<file path="src/rtl/ras_pkg.sv">
// Shared types and defaults for the return-address stack.
package ras_pkg;

  localparam int unsigned DEPTH_DEF = 16;
  localparam int unsigned WIDTH_DEF = 32;
  // Checkpoint fields are sized for the largest supported stack depth.
  localparam int unsigned PTR_MAX_W = 16;

  typedef logic [PTR_MAX_W-1:0] ptr_t;
  typedef logic [PTR_MAX_W:0]   cnt_t;

  typedef struct packed {
    ptr_t ptr;
    cnt_t count;
  } ckpt_t;

endpackage

</file>
<file path="src/rtl/bram.sv">
// Dual-port synchronous RAM with read-first behaviour on each port.
// OFS rotates both port addresses; INCR adds extra read-register stages.
module bram #(
  parameter int unsigned DEPTH = 16,
  parameter int unsigned WIDTH = 32,
  parameter int unsigned OFS   = 0,
  parameter int unsigned INCR  = 0
) (
  input  logic                     clk,
  input  logic                     a_we,
  input  logic                     a_re,
  input  logic [$clog2(DEPTH)-1:0] a_addr,
  input  logic [WIDTH-1:0]         a_wdata,
  output logic [WIDTH-1:0]         a_rdata,
  input  logic                     b_we,
  input  logic                     b_re,
  input  logic [$clog2(DEPTH)-1:0] b_addr,
  input  logic [WIDTH-1:0]         b_wdata,
  output logic [WIDTH-1:0]         b_rdata
);

  localparam int unsigned AW = $clog2(DEPTH);

  logic [WIDTH-1:0] mem_q [DEPTH];
  logic [AW-1:0]    a_idx;
  logic [AW-1:0]    b_idx;
  logic [WIDTH-1:0] a_rd_q;
  logic [WIDTH-1:0] b_rd_q;

  assign a_idx = a_addr + AW'(OFS);
  assign b_idx = b_addr + AW'(OFS);

  // Port A write lands after port B on a same-address collision.
  always_ff @(posedge clk) begin
    if (b_we) mem_q[b_idx] <= b_wdata;
    if (a_we) mem_q[a_idx] <= a_wdata;
    if (a_re) a_rd_q <= mem_q[a_idx];
    if (b_re) b_rd_q <= mem_q[b_idx];
  end

  generate
    if (INCR == 0) begin : g_direct
      assign a_rdata = a_rd_q;
      assign b_rdata = b_rd_q;
    end else begin : g_pipe
      logic [WIDTH-1:0] a_pipe_q [INCR];
      logic [WIDTH-1:0] b_pipe_q [INCR];

      always_ff @(posedge clk) begin
        a_pipe_q[0] <= a_rd_q;
        b_pipe_q[0] <= b_rd_q;
        for (int unsigned i = 1; i < INCR; i++) begin
          a_pipe_q[i] <= a_pipe_q[i-1];
          b_pipe_q[i] <= b_pipe_q[i-1];
        end
      end

      assign a_rdata = a_pipe_q[INCR-1];
      assign b_rdata = b_pipe_q[INCR-1];
    end
  endgenerate

endmodule

</file>
<file path="src/rtl/ras_stack.sv">
// Return-address stack: circular storage that overwrites the oldest entry when full.
// Optional checkpoint/restore of ptr and count with macro RAS_CKPT_EN.
module ras_stack
  import ras_pkg::*;
#(
  parameter int unsigned DEPTH = DEPTH_DEF,
  parameter int unsigned WIDTH = WIDTH_DEF
) (
  input  logic                   clk,
  input  logic                   rst,
`ifdef RAS_CKPT_EN
  input  logic                   ckpt,
  input  logic                   restore,
`endif
  input  logic                   push,
  input  logic [WIDTH-1:0]       push_data,
  input  logic                   pop,
  output logic                   pop_valid,
  output logic [WIDTH-1:0]       pop_data,
  output logic                   pop_underflow,
  output logic                   push_overflow,
  output logic                   empty,
  output logic                   full,
  output logic [$clog2(DEPTH):0] count
);

  localparam int unsigned PW = $clog2(DEPTH);
  localparam int unsigned CW = PW + 1;

  logic [PW-1:0]    ptr_q, ptr_d;
  logic [CW-1:0]    count_q, count_d;
  logic             pop_valid_q, pop_valid_d;
  logic             pop_uf_q, pop_uf_d;
  logic             push_ovf_q, push_ovf_d;
  logic             empty_q, empty_d;
  logic             full_q, full_d;

  logic [PW-1:0]    top_c;
  logic             is_empty_c;
  logic             is_full_c;
  logic             restore_c;
  logic             wr_en;
  logic [PW-1:0]    wr_addr;
  logic             rd_en;
  logic [WIDTH-1:0] rd_data;
  logic [WIDTH-1:0] a_rdata_unused;

`ifdef RAS_CKPT_EN
  ckpt_t ckpt_q, ckpt_d;
  assign restore_c = restore;
`else
  assign restore_c = 1'b0;
`endif

  assign top_c      = ptr_q - PW'(1);
  assign is_empty_c = (count_q == CW'(0));
  assign is_full_c  = (count_q == CW'(DEPTH));

  // Next-state: restore beats push/pop; push+pop on a non-empty stack replaces the top.
  always_comb begin
    ptr_d       = ptr_q;
    count_d     = count_q;
    pop_valid_d = 1'b0;
    pop_uf_d    = 1'b0;
    push_ovf_d  = 1'b0;
    wr_en       = 1'b0;
    wr_addr     = ptr_q;
    rd_en       = 1'b0;
`ifdef RAS_CKPT_EN
    ckpt_d      = ckpt_q;
`endif
    if (!rst) begin
      if (restore_c) begin
`ifdef RAS_CKPT_EN
        ptr_d   = PW'(ckpt_q.ptr);
        count_d = CW'(ckpt_q.count);
`endif
      end else if (push && pop && !is_empty_c) begin
        wr_en       = 1'b1;
        wr_addr     = top_c;
        rd_en       = 1'b1;
        pop_valid_d = 1'b1;
      end else begin
        if (push) begin
          wr_en      = 1'b1;
          ptr_d      = ptr_q + PW'(1);
          count_d    = is_full_c ? count_q : count_q + CW'(1);
          push_ovf_d = is_full_c;
        end
        if (pop) begin
          pop_valid_d = 1'b1;
          if (is_empty_c) begin
            pop_uf_d = 1'b1;
          end else begin
            rd_en   = 1'b1;
            ptr_d   = top_c;
            count_d = count_q - CW'(1);
          end
        end
      end
`ifdef RAS_CKPT_EN
      if (ckpt && !restore_c) begin
        ckpt_d = '{ptr: PTR_MAX_W'(ptr_q), count: (PTR_MAX_W + 1)'(count_q)};
      end
`endif
    end
    empty_d = (count_d == CW'(0));
    full_d  = (count_d == CW'(DEPTH));
  end

  always_ff @(posedge clk) begin
    if (rst) begin
      ptr_q       <= '0;
      count_q     <= '0;
      pop_valid_q <= 1'b0;
      pop_uf_q    <= 1'b0;
      push_ovf_q  <= 1'b0;
      empty_q     <= 1'b1;
      full_q      <= 1'b0;
`ifdef RAS_CKPT_EN
      ckpt_q      <= '0;
`endif
    end else begin
      ptr_q       <= ptr_d;
      count_q     <= count_d;
      pop_valid_q <= pop_valid_d;
      pop_uf_q    <= pop_uf_d;
      push_ovf_q  <= push_ovf_d;
      empty_q     <= empty_d;
      full_q      <= full_d;
`ifdef RAS_CKPT_EN
      ckpt_q      <= ckpt_d;
`endif
    end
  end

  // A result pending while reset is asserted is dropped immediately.
  assign pop_valid     = pop_valid_q & ~rst;
  assign pop_underflow = pop_uf_q & ~rst;
  assign pop_data      = (pop_valid && !pop_uf_q) ? rd_data : WIDTH'(0);
  assign push_overflow = push_ovf_q;
  assign empty         = empty_q;
  assign full          = full_q;
  assign count         = count_q;

  bram #(
    .DEPTH (DEPTH),
    .WIDTH (WIDTH),
    .OFS   (0),
    .INCR  (0)
  ) u_bram (
    .clk     (clk),
    .a_we    (wr_en),
    .a_re    (1'b0),
    .a_addr  (wr_addr),
    .a_wdata (push_data),
    .a_rdata (a_rdata_unused),
    .b_we    (1'b0),
    .b_re    (rd_en),
    .b_addr  (top_c),
    .b_wdata (WIDTH'(0)),
    .b_rdata (rd_data)
  );

endmodule

</file>
<file path="config.mk">
export PLATFORM = asap7
export DESIGN_NAME = ras_stack
export DESIGN_NICKNAME = d
export VERILOG_FILES = /design/src/rtl/ras_pkg.sv /design/src/rtl/bram.sv /design/src/rtl/ras_stack.sv
export SDC_FILE = /design/constraint.sdc
export NUM_CORES = 1
export LEC_CHECK = 0
export BUFFER_PORTS_ARGS = -buffer_cell BUFx2_ASAP7_75t_R
export CORE_ASPECT_RATIO = 0.7
export CORE_MARGIN = 2
export CORE_UTILIZATION = 60
export CORNER = TC
export CTS_CLUSTER_SIZE = 10
export DETAILED_ROUTE_END_ITERATION = 6
export GPL_TIMING_DRIVEN = 0
export PLACE_DENSITY = 0.79
export SLEW_MARGIN = 10
export SYNTH_ARGS = -nofsm -noshare
export SYNTH_HDL_FRONTEND = slang
export SYNTH_SLANG_ARGS = --single-unit
</file>
<file path="constraint.sdc">
# times in ps, capacitances in fF
create_clock -name clk -period 415 [get_ports clk]
set_input_delay 62.25 -clock clk [delete_from_list [all_inputs] [get_ports clk]]
set_output_delay 62.25 -clock clk [all_outputs]
set_load 0.5 [all_outputs]
</file>
==> impl_metrics.py, run 1 <==
metrics = {
    "synth": {
        "synth_fa_ha_area_frac": 0,
        "synth_comb_area_leader": "simple AND/OR/NAND/NOR gates",
        "ys.flop_type": "DFFHQNx1",
        "yosysUniqueCellTypes": 31,
        "ys_async_sr_fraction": 0,
        "syn_inst": 3071,
        "seq_area_frac_synth": 0.422,
        "synth_simple_gate_area_frac": 0.252,
        "synth_area_um2": 386,
        "synthTopCellsByCount": "DFFHQNx1, NAND2x1, NOR2x1, INVx1, OA211x2",
        "synth_seq_cells": 558,
        "ys_top_cells_by_area": "DFFHQNx1, NAND2x1, OA211x2",
        "yosysMostFrequentCell": "DFFHQNx1",
        "synth_xor_area_frac": 0.00416,
        "synth_compound_area_frac": 0.220,
        "syn_area_per_cell_um2": 0.126,
        "synth_top_cell_by_area": "DFFHQNx1",
        "ys_warn_count": 1,
        "synth_top_area_share": 0.422,
        "syn-num-nets": 3107,
    },
    "sta": {
        "setup_viol": 0,
        "drv_slew": 0,
        "rsz0062_at_grt": "false",
        "setup_ws_ps": 29.8,
        "tightest_slew_ps": 115,
        "final.setup.tns_ps": 0,
        "holdWs_ps": 5.60,
        "finalCritPeriodShare": 0.928,
        "min_period_ps": 385,
        "max_freq_mhz": 2600,
        "hold_viol": 0,
        "fin_skew_ps": 11.3,
        "relSlewSlack": 0.641,
    },
    "critical_path": {
        "worstPathArrival_ps": 471,
        "crit_fanout": 10,
        "start_kind": "register",
        "crit_path_end_kind": "register",
        "reg2reg_from": "count[2]",
        "crit_type": "reg2reg",
        "crit_start": "count[2]",
        "required_ps": 501,
    },
    "die": {
        "start_util": 0.613,
        "dieArea_um2": 865,
        "rows": 77,
        "ios": 78,
        "die_y_um": 25.2,
        "die_w_um": 34.3,
        "core_um2": 629,
    },
    "worst_hold_path": {
        "hp-start": "push_data[8]",
        "hold_path.class": "in2reg",
    },
    "drt": {
        "routedWlPerCell_um": 3.12,
        "drc": 0,
        "drtPass1Iterations": 5,
        "vias": 29500,
        "via_per_inst": 8.58,
        "drtAntennaViolNets": 0,
        "drt-initial-drc-count": 791,
        "drt_wl_total_um": 10800,
    },
    "grt": {
        "track_usage": 0.143,
        "grt_pass1_vias": 25600,
        "grt_pass1_wl_um": 15400,
        "overflow": 0,
        "grt_max_degree": 16,
    },
    "cts": {
        "root_buffer": "BUFx8",
        "clock_latency_ps": 107,
        "cts_tree": "done",
        "path_clk_slew_ps": 12,
        "cts.sinks": 558,
        "cts-buffers-inserted": 61,
        "cts_max_level": 2,
        "cts.path.max_buffers": 3,
    },
    "placement": {
        "place_congestion": 0.639,
        "portBuffers": 75,
        "dp_hpwl_um": 7890,
        "place_inst": 3339,
        "dp_slack_ps": 46.4,
    },
    "cells_and_area": {
        "diodes": 0,
        "area_growth_pct": 8.74,
        "nets": 3284,
        "final_cells": 3443,
        "drive_above_1_share": 0.317,
        "fin_util": 0.667,
    },
    "power": {
        "ir_drop_mv": 6.19,
        "total_leakage_power_nw": 397,
        "cellPowerDensity_nw_per_um2": 17300,
    },
    "flow_run": {
        "cap_violations": 0,
    },
    "status": {
        "outcome": "finished, final reports clean",
    },
}
==> worst max-delay path: stages, from the launching register on <==
cell and delay, ps:
DFFHQNx1 75, AND5x2 49, BUFx6f 25, OR4x1 42
OAI21x1 15, AND3x1 32, BUFx3 36, BUFx3 44
NAND2x1 19, OAI21x1 11
==> state kept, by name (all words and copies together), names as in the netlist <==
name            flops
u_bram.mem_q      512
u_bram.b_rdata     32
count               5
ptr_q               4
empty               1
full                1
pop_uf_q            1
pop_valid_q         1
push_overflow       1
==> path summary, 6_finish.rpt <==
check | end | slack (ps) | cells after the start
worst min register to register | u_bram.mem_q[3][27] | 53 | 1
worst min-delay path | u_bram.mem_q[14][8] | 6 | 3
worst max-delay path | u_bram.mem_q[3][9] | 30 | 9
worst max register to register | u_bram.mem_q[3][9] | 30 | 9
==> power breakdown <==
group	switching (mW)	total (mW)	internal [mW]	leakage [nW]
clock network	0.634	1.63	0.999	31.2
registers	0.388	3.03	2.64	123
logic	1.24	2.59	1.35	243
total	2.26	7.25	4.99	397
==> metal layers <==
layer  routed length, µm  track usage  vias up  share of wire
M1                     -            -    10500              -
M2                  3850        0.360    15700           0.36
M3                  4600        0.261     3059           0.43
M4                  2020       0.0590      280           0.19
M5                   250       0.0215       25          0.023
M6                    24            0        2         0.0022
M7                     0            0        -              0
==> per-stage QoR <==
step           instance area [µm²]  power, mW
2_1_floorplan                  386       5.17
3_3_place_gp                   397       5.54
3_5_place_dp                   397       5.59
4_1_cts                        419       7.19
5_1_grt                        419       7.41
6_report                       419       7.25
==> cell families after synthesis <==
family	Yosys count
XOR/XNOR	10
AND/OR/NAND/NOR	1102
buffers and inverters	579
AO/OA/AOI/OAI	822
flip-flops	558
==> cells in the final DEF, fill, tap and decap left out, types with 2 or more instances in the layout <==
master / n
OA21x2: 135
BUFx12f: 18
AO21x2: 153
BUFx6f: 26
BUFx3: 30
BUFx2: 314
OR3x1: 165
BUFx4f: 2
NAND2x1: 390
BUFx8: 5
BUFx16f: 58
XNOR2x2: 10
NOR3x1: 2
NOR2x1: 335
AND3x1: 177
DFFHQNx1: 558
AND4x1: 7
AND2x2: 10
OR5x1: 2
OAI21x1: 33
INVx1: 303
OR4x1: 6
OR2x2: 4
OA211x2: 259
AO21x1: 239
==> cell type report <==
| type | count | area, µm² |
|---|---|---|
| fillers | 3143 | 209 |
| multi-input cells | 1934 | 184 |
| flip-flops and latches | 558 | 163 |
| plain buffers | 275 | 25.8 |
| clock buffers | 64 | 19.6 |
| inverters | 304 | 13.3 |
| repair buffers | 114 | 8.31 |
| well taps | 193 | 5.63 |
| clock inverters | 1 | 0.146 |
==> what timing repair did <==
action,4_1_cts,5_1_grt
setup buffers,0,0
resized for setup,0,0
endpoints found under the hold margin,156,1
hold buffers,38,1
Power figures use the tool's default switching activity.
==> run 2, diff against run 1 <==
--- a/config.mk
+++ b/config.mk
@@ -12,8 +12,9 @@
 export CORNER = TC
 export CTS_CLUSTER_SIZE = 10
 export DETAILED_ROUTE_END_ITERATION = 6
-export GPL_TIMING_DRIVEN = 0
+export GPL_ROUTABILITY_DRIVEN = 0
 export PLACE_DENSITY = 0.79
+export SETUP_SLACK_MARGIN = 5.0
 export SLEW_MARGIN = 10
 export SYNTH_ARGS = -nofsm -noshare
 export SYNTH_HDL_FRONTEND = slang
==> impl_metrics.py, run 2 (synthesis results as in run 1) <==
metrics = {
    "cts": {
        "cts_max_level": 2,
        "path_clk_slew_ps": 13,
        "cts_tree": "done",
        "cts.path.max_buffers": 3,
        "post-cts-setup-buffer-count": 0,
        "root_buffer": "BUFx8",
        "cts.sinks": 558,
        "cts-buffers-inserted": 61,
        "clock_latency_ps": 106,
    },
    "cells_and_area": {
        "layout_common_cells": "DFFHQNx1, NAND2x1, NOR2x1",
        "area_growth_pct": 4.37,
        "seq_area_um2": 163,
        "fillers": 3069,
        "nets": 3064,
        "diodes": 0,
        "final_common_cell": "DFFHQNx1",
        "largest_reg_flops": 512,
        "drive_above_1_share": 0.274,
        "multiInputGateArea_um2": 184,
        "regMostFlops": "u_bram.mem_q",
    },
    "grt": {
        "overflow": 0,
        "grt_max_degree": 186,
        "track_usage": 0.107,
        "grt_pass1_vias": 23200,
        "grt_pass1_wl_um": 12300,
    },
    "drt": {
        "drtAntennaViolNets": 0,
        "via_per_inst": 8.10,
        "wl_m4_um": 1050,
        "dr_wl_m3_um": 3800,
        "top_layer": "M5",
        "drc": 0,
        "drtPass1Iterations": 4,
        "drt_wl_total_um": 8040,
        "vias": 26300,
        "wl_m2_um": 3000,
        "drt-initial-drc-count": 706,
        "routedWlPerCell_um": 2.48,
    },
    "critical_path": {
        "start_kind": "register",
        "crit_path_end_kind": "register",
        "max_stage_delay_ps": 91,
        "worstPathArrival_ps": 496,
        "required_ps": 501,
        "crit_fanout": 185,
        "crit_type": "reg2reg",
        "crit_slowest_cell": "DFFHQNx3",
        "path_cells": "BUFx24 > NAND2x1 > OA211x2 > OR3x1 > AND3x1 > OR3x1 > OA21x2",
        "r2r_cells": 7,
        "worst_path_most_repeated_cell": "OR3x1",
    },
    "power": {
        "total_power_mw": 7.08,
        "ir_drop_mv": 6.80,
        "total_leakage_power_nw": 367,
        "cellPowerDensity_nw_per_um2": 17600,
    },
    "placement": {
        "dp_slack_ps": 40.8,
        "portBuffers": 77,
        "dp_hpwl_um": 4780,
    },
    "sta": {
        "finalCritPeriodShare": 0.989,
        "min_period_ps": 410,
        "fin_skew_ps": 12.3,
        "tightest_slew_ps": 277,
        "setup_viol": 0,
        "max_freq_mhz": 2440,
        "rsz0062_at_grt": "false",
        "relSlewSlack": 0.135,
        "hold_viol": 0,
        "final.setup.tns_ps": 0,
        "drv_slew": 0,
        "setup_ws_ps": 4.65,
    },
    "die": {
        "ios": 78,
        "die_w_um": 34.3,
        "core_um2": 629,
        "rows": 77,
        "die_y_um": 25.2,
        "dieArea_um2": 865,
        "start_util": 0.613,
    },
    "worst_hold_path": {
        "hold_path.class": "in2reg",
        "hold_depth": 2,
    },
    "status": {
        "outcome": "finished, final reports clean",
    },
    "flow_run": {
        "cap_violations": 0,
    },
}
[run 2: final cells by class]
class | instances | area share
Clock buffer | 86 | 0.0521
Clock inverter | 1 | 0.000942
Inverter | 304 | 0.0332
Multi-Input combinational cell | 1934 | 0.457
Sequential cell | 558 | 0.405
Tap cell | 193 | 0.0140
Timing Repair Buffer | 169 | 0.0388
[run 2: routing by layer]
metal	global-route usage	up-vias
M4	0.0216	185
M6	0	0
M2	0.267	14200
M5	0.0187	0
M3	0.215	1896
M1	-	10000
M7	0	-
[run 2: path summary, 6_finish.rpt]
check                      start              endpoint  slack (ps)
max                     ptr_q[1]    u_bram.b_rdata[11]           5
min reg2reg  u_bram.mem_q[3][20]   u_bram.mem_q[3][20]          52
min                push_data[15]  u_bram.mem_q[11][15]           4
max reg2reg             ptr_q[1]    u_bram.b_rdata[11]           5
[run 2: report_power, final]
part / total, mW / internal [mW] / switching, mW
Combinational: 2.38 / 1.31 / 1.07
Clock: 1.68 / 1.04 / 0.638
Sequential: 3.03 / 2.64 / 0.388
[run 2: timing repair]
action                                 CTS  global route
endpoints found under the hold margin   94             3
resized for setup                        0             1
setup endpoints to repair                0             1
hold buffers                            21             2
[run 2: metrics by stage]
step	instances	hold slack, ps	instance area, µm²	util
3_3_place_gp	3135	52.3	379	0.603
4_1_cts	3243	0.0984	402	0.640
3_5_place_dp	3135	52.7	379	0.603
2_1_floorplan	3071	51.0	386	-
6_report	3245	4.31	402	0.640
5_1_grt	3245	0.000389	402	0.640
[run 2: worst max-delay path, delay by kind of cell (launching register included)]
| family | cells | cell delay (ps) |
|---|---|---|
| and+or+nand+nor | 4 | 112 |
| DFF | 1 | 91 |
| AOI/OAI and AO/OA | 2 | 57 |
| buffers and inverters | 1 | 47 |
==> run 3, diff against run 2 <==
--- a/config.mk
+++ b/config.mk
@@ -10,6 +10,7 @@
 export CORE_MARGIN = 2
 export CORE_UTILIZATION = 60
 export CORNER = TC
+export CTS_CLUSTER_DIAMETER = 20
 export CTS_CLUSTER_SIZE = 10
 export DETAILED_ROUTE_END_ITERATION = 6
 export GPL_ROUTABILITY_DRIVEN = 0
@@ -18,4 +19,6 @@
 export SLEW_MARGIN = 10
 export SYNTH_ARGS = -nofsm -noshare
 export SYNTH_HDL_FRONTEND = slang
+export SYNTH_HIERARCHICAL = 1
+export SYNTH_MINIMUM_KEEP_SIZE = 0
 export SYNTH_SLANG_ARGS = --single-unit
==> impl_metrics.py, run 3 <==
metrics = {
    "flow_run": {
        "cap_violations": 0,
    },
    "power": {
        "clkPwrFrac": 0.170,
        "combPwrFrac": 0.454,
        "cellPowerDensity_nw_per_um2": 20000,
        "ir_drop_mv": 6.97,
        "total_leakage_power_nw": 394,
        "p_seq_frac": 0.376,
        "p_switching_mw": 3.15,
        "switching_share": 0.318,
        "p_int_mw": 6.76,
    },
    "cells_and_area": {
        "drive_above_1_share": 0.315,
        "diodes": 0,
        "area_growth_pct": 4.02,
        "nets": 3839,
        "largest_reg_flops": 512,
        "fillers": 3921,
        "fin_util": 0.635,
        "layout_common_cells": "DFFHQNx1, OA21x2, NOR2x1",
        "final_common_cell": "DFFHQNx1",
        "regMostFlops": "u_bram/mem_q",
    },
    "grt": {
        "grt_pass1_vias": 30600,
        "overflow": 0,
        "grt_max_degree": 85,
        "track_usage": 0.141,
        "grt_pass1_wl_um": 18600,
    },
    "cts": {
        "clock_latency_ps": 108,
        "cts_tree": "done",
        "path_clk_slew_ps": 12,
        "root_buffer": "BUFx8",
        "cts_max_level": 2,
        "cts-buffers-inserted": 61,
        "cts.sinks": 558,
        "cts.path.max_buffers": 3,
    },
    "critical_path": {
        "worstPathArrival_ps": 494,
        "required_ps": 502,
        "start_kind": "register",
        "crit_fanout": 39,
        "crit_path_end_kind": "register",
        "crit_type": "reg2reg",
    },
    "sta": {
        "setup_ws_ps": 8.70,
        "min_period_ps": 406,
        "rsz0062_at_grt": "true",
        "holdWs_ps": 5.23,
        "hold_viol": 0,
        "tightest_slew_ps": 697,
        "max_freq_mhz": 2460,
        "finalCritPeriodShare": 0.979,
        "final.setup.tns_ps": 0,
        "fin_skew_ps": 12.6,
        "setup_viol": 0,
        "drv_slew": 1024,
        "relSlewSlack": -1.18,
    },
    "drt": {
        "drt-initial-drc-count": 1781,
        "drtPass1Iterations": 5,
        "drc": 0,
        "drt_wl_total_um": 12900,
        "via_per_inst": 9.29,
        "vias": 37500,
        "drtAntennaViolNets": 0,
        "routedWlPerCell_um": 3.21,
    },
    "placement": {
        "dp_hpwl_um": 7700,
        "dp_slack_ps": 16.3,
        "portBuffers": 77,
    },
    "die": {
        "dieArea_um2": 1040,
        "core_um2": 781,
        "rows": 86,
        "ios": 78,
        "die_w_um": 37.7,
        "start_util": 0.611,
        "die_y_um": 27.6,
    },
    "synth": {
        "syn_inst": 3720,
        "synth_area_um2": 477,
        "syn_area_per_cell_um2": 0.128,
        "ys_warn_count": 33,
    },
    "worst_hold_path": {
        "hold_path.class": "in2reg",
    },
    "status": {
        "outcome": "complete, but fails checks",
        "violations": "slew limit",
    },
}
==> run 3: layout make-up <==
class | count | area (µm²) | area share
Inverter | 341 | 15.0 | 0.0303
Multi-Input combinational cell | 2370 | 257 | 0.518
Timing Repair Buffer | 243 | 24.6 | 0.0495
Tie cell | 228 | 9.97 | 0.0201
Tap cell | 216 | 6.30 | 0.0127
Clock buffer | 76 | 20.5 | 0.0413
Sequential cell | 558 | 163 | 0.328
Clock inverter | 1 | 0.146 | 0.000294
==> run 3: worst max-delay path: stages, from the launching register on <==
cell      delay, ps
DFFHQNx1         62
BUFx3            30
XNOR2x2          57
AO21x1           39
INVx2            11
AND3x1           28
BUFx6f           28
BUFx10           37
AO221x1          43
OA21x2           22
==> run 3: final timing paths <==
kind / startpoint / end / slack (ps) / cells past startpoint
hold reg to reg: u_bram/b_rdata[23] / u_bram/b_rdata[23] / 68 / 2
setup / recovery: ptr_q[1] / u_bram/mem_q[9][13] / 9 / 9
setup reg to reg: ptr_q[1] / u_bram/mem_q[9][13] / 9 / 9
hold / removal: push_data[7] / u_bram/mem_q[2][7] / 5 / 3
==> run 3: stage by stage <==
stage / power, mW / cell area, µm² / instances
6_report: 9.91 / 496 / 4033
5_1_grt: 10.2 / 496 / 4033
4_1_cts: 9.76 / 496 / 4028
3_5_place_dp: 8.09 / 474 / 3940
3_3_place_gp: 8.06 / 474 / 3940
2_1_floorplan: 7.84 / 487 / 3947
==> run 3: routing by layer <==
metal,routed length [µm],track usage,up-vias
M2,4370,0.355,19700
M1,-,-,13200
M7,0,0,-
M4,2630,0.0523,321
M5,260,0.0168,4
M3,5670,0.265,4179
M6,1,0,0
==> run 3: what timing repair did <==
item,CTS,global route
hold endpoints to repair,41,2
gates resized for setup,0,4
setup buffers,0,4
hold buffers,11,1
setup endpoints to repair,0,140
==> run 3: power groups by stage <==
stage	logic (mW)	registers, mW	clock network, mW
after floorplan	4.14	3.70	0
after global placement	4.30	3.76	0
after detailed placement	4.34	3.75	0
after CTS	4.37	3.72	1.68
after global routing	4.66	3.77	1.74
final	4.50	3.73	1.68
